## src/rtl/mem_arbiter.sv

```systemverilog
// Single-port data RAM arbiter: CPU memory stage vs external bus master, with read-owner tagging.
// Define ARB_STARVE_GUARD_EN to add the external-master starvation guard (STARVE_LIMIT).
module mem_arbiter #(
   parameter int unsigned STARVE_LIMIT = 4,
   parameter int unsigned ADDR_W       = 16,
   parameter int unsigned DATA_W       = 16
) (
   input  logic              clk,
   input  logic              rst,
   input  logic              cpu_req,
   input  logic              cpu_we,
   input  logic [ADDR_W-1:0] cpu_addr,
   input  logic [DATA_W-1:0] cpu_wdata,
   output logic              cpu_stall,
   output logic [DATA_W-1:0] cpu_rdata,
   output logic              cpu_rvalid,
   input  logic              ext_req,
   input  logic              ext_we,
   input  logic [ADDR_W-1:0] ext_addr,
   input  logic [DATA_W-1:0] ext_wdata,
   output logic              ext_gnt,
   output logic [DATA_W-1:0] ext_rdata,
   output logic              ext_rvalid,
   output logic [ADDR_W-1:0] ram_addr,
   output logic [DATA_W-1:0] ram_din,
   output logic              ram_we,
   input  logic [DATA_W-1:0] ram_dout
);

   if (STARVE_LIMIT < 1 || STARVE_LIMIT > 255) begin : g_limit_chk
      $error("mem_arbiter: STARVE_LIMIT must be in 1..255");
   end

   logic cpu_gnt;
   logic force_ext;
   logic rd_cpu_q, rd_ext_q;

`ifdef ARB_STARVE_GUARD_EN
   logic [7:0] starve_q, starve_d;

   assign force_ext = cpu_req & ext_req & (starve_q == 8'(STARVE_LIMIT));

   // Counts consecutive contested cycles the external master lost.
   always_comb begin
      starve_d = starve_q;
      if (!ext_req || ext_gnt) begin
         starve_d = 8'd0;
      end else if (cpu_req) begin
         starve_d = starve_q + 8'd1;
      end
   end

   always_ff @(posedge clk) begin
      if (rst) begin
         starve_q <= 8'd0;
      end else begin
         starve_q <= starve_d;
      end
   end
`else
   assign force_ext = 1'b0;
`endif

   // Grants are masked during reset so requests in that cycle are dropped.
   always_comb begin
      cpu_gnt   = ~rst & cpu_req & ~force_ext;
      ext_gnt   = ~rst & ext_req & (~cpu_req | force_ext);
      cpu_stall = ~rst & cpu_req & ~cpu_gnt;
   end

   always_comb begin
      ram_addr = cpu_addr;
      ram_din  = cpu_wdata;
      ram_we   = cpu_gnt & cpu_we;
      if (ext_gnt) begin
         ram_addr = ext_addr;
         ram_din  = ext_wdata;
         ram_we   = ext_we;
      end
   end

   always_ff @(posedge clk) begin
      if (rst) begin
         rd_cpu_q <= 1'b0;
         rd_ext_q <= 1'b0;
      end else begin
         rd_cpu_q <= cpu_gnt & ~cpu_we;
         rd_ext_q <= ext_gnt & ~ext_we;
      end
   end

   // A read tagged just before reset never reports valid while rst is high.
   assign cpu_rvalid = rd_cpu_q & ~rst;
   assign ext_rvalid = rd_ext_q & ~rst;
   assign cpu_rdata  = ram_dout;
   assign ext_rdata  = ram_dout;

endmodule
```

## config.mk

```make
export PLATFORM = asap7
export DESIGN_NAME = mem_arbiter
export DESIGN_NICKNAME = d
export VERILOG_FILES = /design/src/rtl/mem_arbiter.sv
export SDC_FILE = /design/constraint.sdc
export NUM_CORES = 1
export LEC_CHECK = 0
export BUFFER_PORTS_ARGS = -buffer_cell BUFx2_ASAP7_75t_R
export CELL_PAD_IN_SITES_DETAIL_PLACEMENT = 1
export CELL_PAD_IN_SITES_GLOBAL_PLACEMENT = 1
export CORE_ASPECT_RATIO = 2
export CORE_UTILIZATION = 17
export CORNER = WC
export CTS_CLUSTER_SIZE = 12
export DETAILED_ROUTE_END_ITERATION = 8
export PLACE_DENSITY_LB_ADDON = 0.1
export SKIP_CTS_REPAIR_TIMING = 1
export SYNTH_ARGS = -nofsm -noshare
export SYNTH_HDL_FRONTEND = slang
export SYNTH_SLANG_ARGS = --single-unit
export TNS_END_PERCENT = 5
```

## constraint.sdc

```tcl
# times in ps, capacitances in fF
create_clock -name clk -period 218 [get_ports clk]
set_input_delay 0 -clock clk [delete_from_list [all_inputs] [get_ports clk]]
set_output_delay 0 -clock clk [all_outputs]
set_load 5 [all_outputs]
```

==> results of run 1 <==
## layout make-up
class / instances / area [um2]
tie cells: 1 / 0.0437
inverters: 5 / 0.262
multi-input cells: 72 / 7.20
repair buffers: 119 / 9.70
flip-flops and latches: 2 / 0.583
well taps: 84 / 2.45
fillers: 440 / 45.0
clock buffers: 3 / 0.306
## kinds of logic after synthesis
group	after synthesis	synth area share
other cells	1	0.00377
buf+inv	50	0.325
flops	2	0.0503
simple gates	39	0.336
compound gates	33	0.286
## worst max-delay path by stage
stage | end | slack (ps) | depth (start not counted)
floorplan | ram_addr[10] | 54 | 4
global placement | ram_din[13] | 0.9 | 6
detailed placement | ram_addr[1] | -1 | 6
CTS | ram_addr[1] | -1 | 6
global route | ram_din[13] | -1 | 6
finish | ram_din[14] | 5 | 6
## where the power goes
| part | internal [mW] | switching, mW |
|---|---|---|
| sequential | 0.00893 | 0.000120 |
| clock | 0.0191 | 0.00464 |
| combinational | 0.0430 | 0.0420 |
| total | 0.0710 | 0.0467 |
## worst max-delay path, cell delays in order
cell,delay [ps]
BUFx2_ASAP7_75t_R,24
INVx2_ASAP7_75t_R,10
OR3x2_ASAP7_75t_R,59
BUFx6f_ASAP7_75t_R,39
AO21x2_ASAP7_75t_R,41
BUFx3_ASAP7_75t_R,36
## sequential cells by signal, indices dropped and copies added (netlist names)
register and count:
rd_ext_q 1, rd_cpu_q 1
## routing by layer
layer | up-vias | wire [um] | share of wire
M1 | 577 | - | -
M2 | 670 | 164 | 0.31
M3 | 121 | 247 | 0.47
M4 | 59 | 69 | 0.13
M5 | 28 | 38 | 0.073
M6 | 0 | 3 | 0.0057
M7 | - | 0 | 0
## cell usage after synthesis, drive strengths merged
master	number
AO21	32
AND3	2
AND4	32
DFFHQN	2
BUF	45
TIELO	1
OR3	1
OA21	1
AND2	1
NOR2	3
INV	5
## stage by stage
step                      setup WS [ps]  TNS (ps)  instances  utilization  instance area, um2
after floorplan                    54.0         0        125            -                11.6
after global placement            0.940         0        278        0.295                19.3
after detailed placement          -1.23     -5.47        278        0.295                19.3
after CTS                         -1.19     -4.34        281        0.300                19.6
after global routing             -0.978    -0.978        286        0.314                20.5
final                              4.57         0        286        0.314                20.5
==> impl_metrics.yaml, run 1 <==
setup_path:
  setup.worst_path.class: "in -> out"
  critical_path_required_ps: 218
  worstSetupStartpoint: "ext_req"
  crit_path_start_kind: "primary input"
  critPathMaxFanout: 17
  endpoint_kind: "output port"
  cp_data_arrival_time_ps: 213
yosys:
  postSynthCellCount: 125
  synth.lib_cells_used.distinct: 14
  syn_nets: 211
  yosysTopAreaCell: "AND4x1_ASAP7_75t_R"
  share_of_the_yosys_chip_area_belonging_to_registers: 0.0503
  post_synth.cell_area_avg_um2: 0.0927
  syn-cell-area_um2: 11.6
  yosys.area.top_type_share: 0.282
  ys_ff_latch: 2
  ys_top_cells_by_area: "AND4x1_ASAP7_75t_R, BUFx2_ASAP7_75t_R, AO21x2_ASAP7_75t_R"
  yosys_warnings: 1
timing:
  timing.slew.headroom: 0.764
  timing_max_transition_violations_final: 0
  timing.fmax_ghz: 4.69
  timing_hold_violations_final: 1
  layout_min_cycle_time_ps: 213
  fin_worst_hold_slack_ps: -0.250
  worst_pin_slew_ps: 75.4
  post-route-period-util: 0.979
  finalSetupViolations: 0
  grt_setup_unrepaired: "true"
die:
  placementRows: 42
  fp.dieH_um: 13.7
  floorplan.initialDensity: 0.177
  floorplan.io_pins: 155
  fp.dieW_um: 7.84
  placeableCoreArea_um2: 65.5
  die_area_um2: 107
power:
  cellPowerDensity_nw_per_um2: 5740
  report.power.total_mw: 0.118
  ir_drop_mv: 1.47
  p_leak_nw: 248
route:
  detail_route.first_pass.iterations: 2
  vias: 1455
  via_per_inst: 5.09
  drtIter0Drc: 20
  postRouteWirelength_um: 523
  post_drt_wl_per_cell_um: 1.83
  drcViolationCount: 0
  detail-route-antenna-nets: 0
clocking:
  cts_inserted_buffers: 3
  htreeDepth: 1
  tritoncts_clock_tree: "done"
  clockRootBuffer: "BUFx4_ASAP7_75t_R"
  ctsLongestPathBuffers: 2
  clock-sinks: 2
  path_clk_slew_ps: 13
finish:
  final_cell_mix: "BUFx2_ASAP7_75t_R, AND4x1_ASAP7_75t_R, BUFx3_ASAP7_75t_R"
  final_layout_size_suffix_gt1_frac: 0.772
  synthToLayoutAreaGrowth_pct: 77.2
  fin_nets: 290
  insertedDiodeCount: 0
  layout.cells.most_common: "BUFx2_ASAP7_75t_R"
placed_design:
  routabilityCongestion: 0.534
  numPortBuffers: 105
  hpwl_um: 451
hold_path:
  worst_hold_path.num_cells: 3
  hp-class: "in -> reg"
  min_delay_worst_endpoint: "rd_cpu_q"
  hp-start: "cpu_req"
status:
  outcome: "finished with violations"
  failed_checks: "negative hold slack"
global_route:
  grt_start_max_net_pins: 34
  first_pass_grt_wire_length_um: 756
  grt_util_all_layers: 0.0565
  grt_util_m4: 0.0311
  overflow: 0
  groute.layer.m2.usage: 0.0937
  grt_use_m3: 0.124
  global_route.peak_usage_layer: "M3"
  grt_pass1_vias: 1593
flow_run:
  max_cap_violations: 0
Note: power is estimated with default switching activity, not from simulation.
==> run 2, diff against run 1 <==
--- a/config.mk
+++ b/config.mk
@@ -5,15 +5,17 @@
 export SDC_FILE = /design/constraint.sdc
 export NUM_CORES = 1
 export LEC_CHECK = 0
+export ABC_AREA = 1
 export BUFFER_PORTS_ARGS = -buffer_cell BUFx2_ASAP7_75t_R
 export CELL_PAD_IN_SITES_DETAIL_PLACEMENT = 1
 export CELL_PAD_IN_SITES_GLOBAL_PLACEMENT = 1
 export CORE_ASPECT_RATIO = 2
-export CORE_UTILIZATION = 17
+export CORE_UTILIZATION = 26
 export CORNER = WC
 export CTS_CLUSTER_SIZE = 12
 export DETAILED_ROUTE_END_ITERATION = 8
 export PLACE_DENSITY_LB_ADDON = 0.1
+export RECOVER_POWER = 50
 export SKIP_CTS_REPAIR_TIMING = 1
 export SYNTH_ARGS = -nofsm -noshare
 export SYNTH_HDL_FRONTEND = slang
==> constraint.sdc (replaced) <==
# times in ps, capacitances in fF
create_clock -name clk -period 218 [get_ports clk]
set_input_delay 21.8 -clock clk [delete_from_list [all_inputs] [get_ports clk]]
set_output_delay 21.8 -clock clk [all_outputs]
set_load 5 [all_outputs]
==> run 2 against run 1 <==
Against the previous run: the run ends with negative hold slack, negative setup slack unresolved; core utilization increased by 11 points; critical path depth stayed put; setup slack worse by 20 ps; combinational power is 40% higher; critical endpoint is now ram_addr[2]; largest power group unchanged.
==> impl_metrics.yaml, run 2 <==
finish:
  synthToLayoutAreaGrowth_pct: 57.5
  layout.cells.most_common: "BUFx2_ASAP7_75t_R"
  final-seq-area_um2: 0.583
  multi_input_area_um2: 15.0
  final_core_utilization: 0.426
  post-route-cell-area_um2: 30.6
  reg_top3: "rd_cpu_q (1), rd_ext_q (1)"
  fillers: 479
  final_cell_mix: "BUFx2_ASAP7_75t_R, OAI21x1_ASAP7_75t_R, NAND2x2_ASAP7_75t_R"
  final_layout_size_suffix_gt1_frac: 0.692
  fin_nets: 325
  insertedDiodeCount: 0
hold_path:
  min_delay_worst_endpoint: "rd_cpu_q"
  hp-start: "cpu_we"
  worst_hold_path.num_cells: 3
  hp-class: "in -> reg"
die:
  floorplan.initialDensity: 0.270
  placementRows: 44
  placeableCoreArea_um2: 71.9
  floorplan.io_pins: 155
  die_area_um2: 115
  fp.dieW_um: 8.11
  fp.dieH_um: 14.2
timing:
  timing.slew.headroom: 0.739
  finalSetupViolations: 33
  grt_setup_unrepaired: "true"
  timing_hold_violations_final: 1
  setup_ws_ps: -15.1
  worst_pin_slew_ps: 83.5
  layout_min_cycle_time_ps: 233
  timing.fmax_ghz: 4.29
  post-route-period-util: 1.07
  fin_worst_hold_slack_ps: -3.39
  timing_max_transition_violations_final: 0
placed_design:
  postPlaceCellArea_um2: 26.9
  hpwl_um: 492
  routabilityCongestion: 0.509
  numPortBuffers: 105
  dp_slack_ps: -47.1
yosys:
  ys_top_cells_by_area: "NAND3x1_ASAP7_75t_R, NAND2x2_ASAP7_75t_R, OAI21x1_ASAP7_75t_R"
  postSynthCellCount: 159
  synth-async-reset-ratio: 0
  yosys.area.top_type_share: 0.272
  yosysTopAreaCell: "NAND3x1_ASAP7_75t_R"
  syn-cell-area_um2: 19.4
  yosys_warnings: 1
  post_synth.cell_area_avg_um2: 0.122
  syn_nets: 245
  synth_most_common_cell: "BUFx2_ASAP7_75t_R"
  synthTopCellsByCount: "BUFx2_ASAP7_75t_R, NAND3x1_ASAP7_75t_R, OAI21x1_ASAP7_75t_R"
  synth.lib_cells_used.distinct: 16
  share_of_the_yosys_chip_area_belonging_to_registers: 0.0300
  synth_top_flop_cell: "DFFHQNx1_ASAP7_75t_R"
  ys_ff_latch: 2
route:
  route.layer.m2.wl_um: 165
  postRouteWirelength_um: 570
  vias: 1631
  via_per_inst: 5.02
  post_drt_wl_per_cell_um: 1.75
  dr_wl_m3_um: 268
  drcViolationCount: 0
  m4_wirelength_um: 72
  detail_route.first_pass.iterations: 2
  detail-route-antenna-nets: 0
  drtIter0Drc: 14
setup_path:
  path_cells: "BUFx4f, NOR2x2, BUFx12f, NAND3x1, NAND2x2, BUFx4f"
  setup.worst_path.class: "in -> out"
  endpoint_kind: "output port"
  timing.critical_path.slowest_cell_delay_ps: 46
  crit_path_start_kind: "primary input"
  critPathBufInv: 3
  cp_data_arrival_time_ps: 211
  critical_path_required_ps: 196
  timing.critical_path.max_delay_family: "buffers and inverters"
  critPathMaxFanout: 17
  crit_top_cell: "BUFx4f_ASAP7_75t_R"
  critical_path.slowest_cell: "BUFx12f_ASAP7_75t_R"
power:
  switching_power_mw: 0.0701
  netSwitchingFraction: 0.463
  power.sequential.fraction: 0.060
  ir_drop_mv: 0.862
  power_share_of_the_clock_group: 0.155
  p_leak_nw: 332
  internal_power_mw: 0.0809
  share_comb_of_total_power: 0.785
  cellPowerDensity_nw_per_um2: 4940
flow_run:
  max_cap_violations: 0
status:
  failed_checks: "negative hold slack, negative setup slack"
  outcome: "finished with violations"
clocking:
  htreeDepth: 1
  ctsLongestPathBuffers: 2
  path_clk_slew_ps: 13
  clockRootBuffer: "BUFx4_ASAP7_75t_R"
  clock-sinks: 2
  cts_inserted_buffers: 3
  tritoncts_clock_tree: "done"
global_route:
  grt_start_max_net_pins: 21
  grt_util_all_layers: 0.0591
  first_pass_grt_wire_length_um: 864
  grt_pass1_vias: 1727
  overflow: 0
run 2: layout make-up:
| class | instances | area share |
|---|---|---|
| tie | 1 | 0.00143 |
| multi-input combinational | 105 | 0.490 |
| clock buffer | 3 | 0.0100 |
| timing repair buffer | 122 | 0.387 |
| inverter | 4 | 0.00810 |
| sequential | 2 | 0.0191 |
| tap | 88 | 0.0838 |
run 2: worst max-delay path by stage:
stage / end / slack (ps) / startpoint / cells after the start
global placement: ram_addr[2] / -45 / rst / 6
finish: ram_addr[2] / -15 / cpu_req / 6
CTS: ram_din[3] / -48 / rst / 7
global route: ram_addr[4] / -25 / rst / 7
floorplan: ram_addr[0] / -0.1 / ext_req / 5
detailed placement: ram_din[3] / -47 / rst / 7
run 2: cells by family (layout without fill, tap and decap cells):
group	count (synthesis)	in the layout	share of synthesized area
flip-flops	2	2	0.0300
buffers and inverters	51	129	0.226
AO/OA/AOI/OAI	33	33	0.198
other	1	1	0.00225
AND/OR/NAND/NOR	72	72	0.544
run 2: per-layer routing:
layer  vias up  global-route usage  part of all wire
M2         768               0.100              0.29
M4          62              0.0346              0.13
M3         127               0.120              0.47
M7           -                   0                 0
M5          30              0.0287             0.098
M1         644                   -                 -
M6           0             0.00975             0.014
run 2: power groups by stage:
stage	logic (mW)	clock network [mW]	registers, mW
after CTS	0.102	0.0236	0.00905
after global routing	0.124	0.0239	0.00906
after detailed placement	0.102	0	0.00925
final	0.119	0.0234	0.00905
after floorplan	0.0872	0	0.00924
after global placement	0.101	0	0.00925
run 2: metrics by stage:
step / TNS [ps] / power (mW) / instances
after CTS: -1521 / 0.134 / 321
after global routing: -684 / 0.157 / 325
after global placement: -1476 / 0.111 / 318
after floorplan: -2.71 / 0.0965 / 159
final: -356 / 0.151 / 325
after detailed placement: -1501 / 0.111 / 318
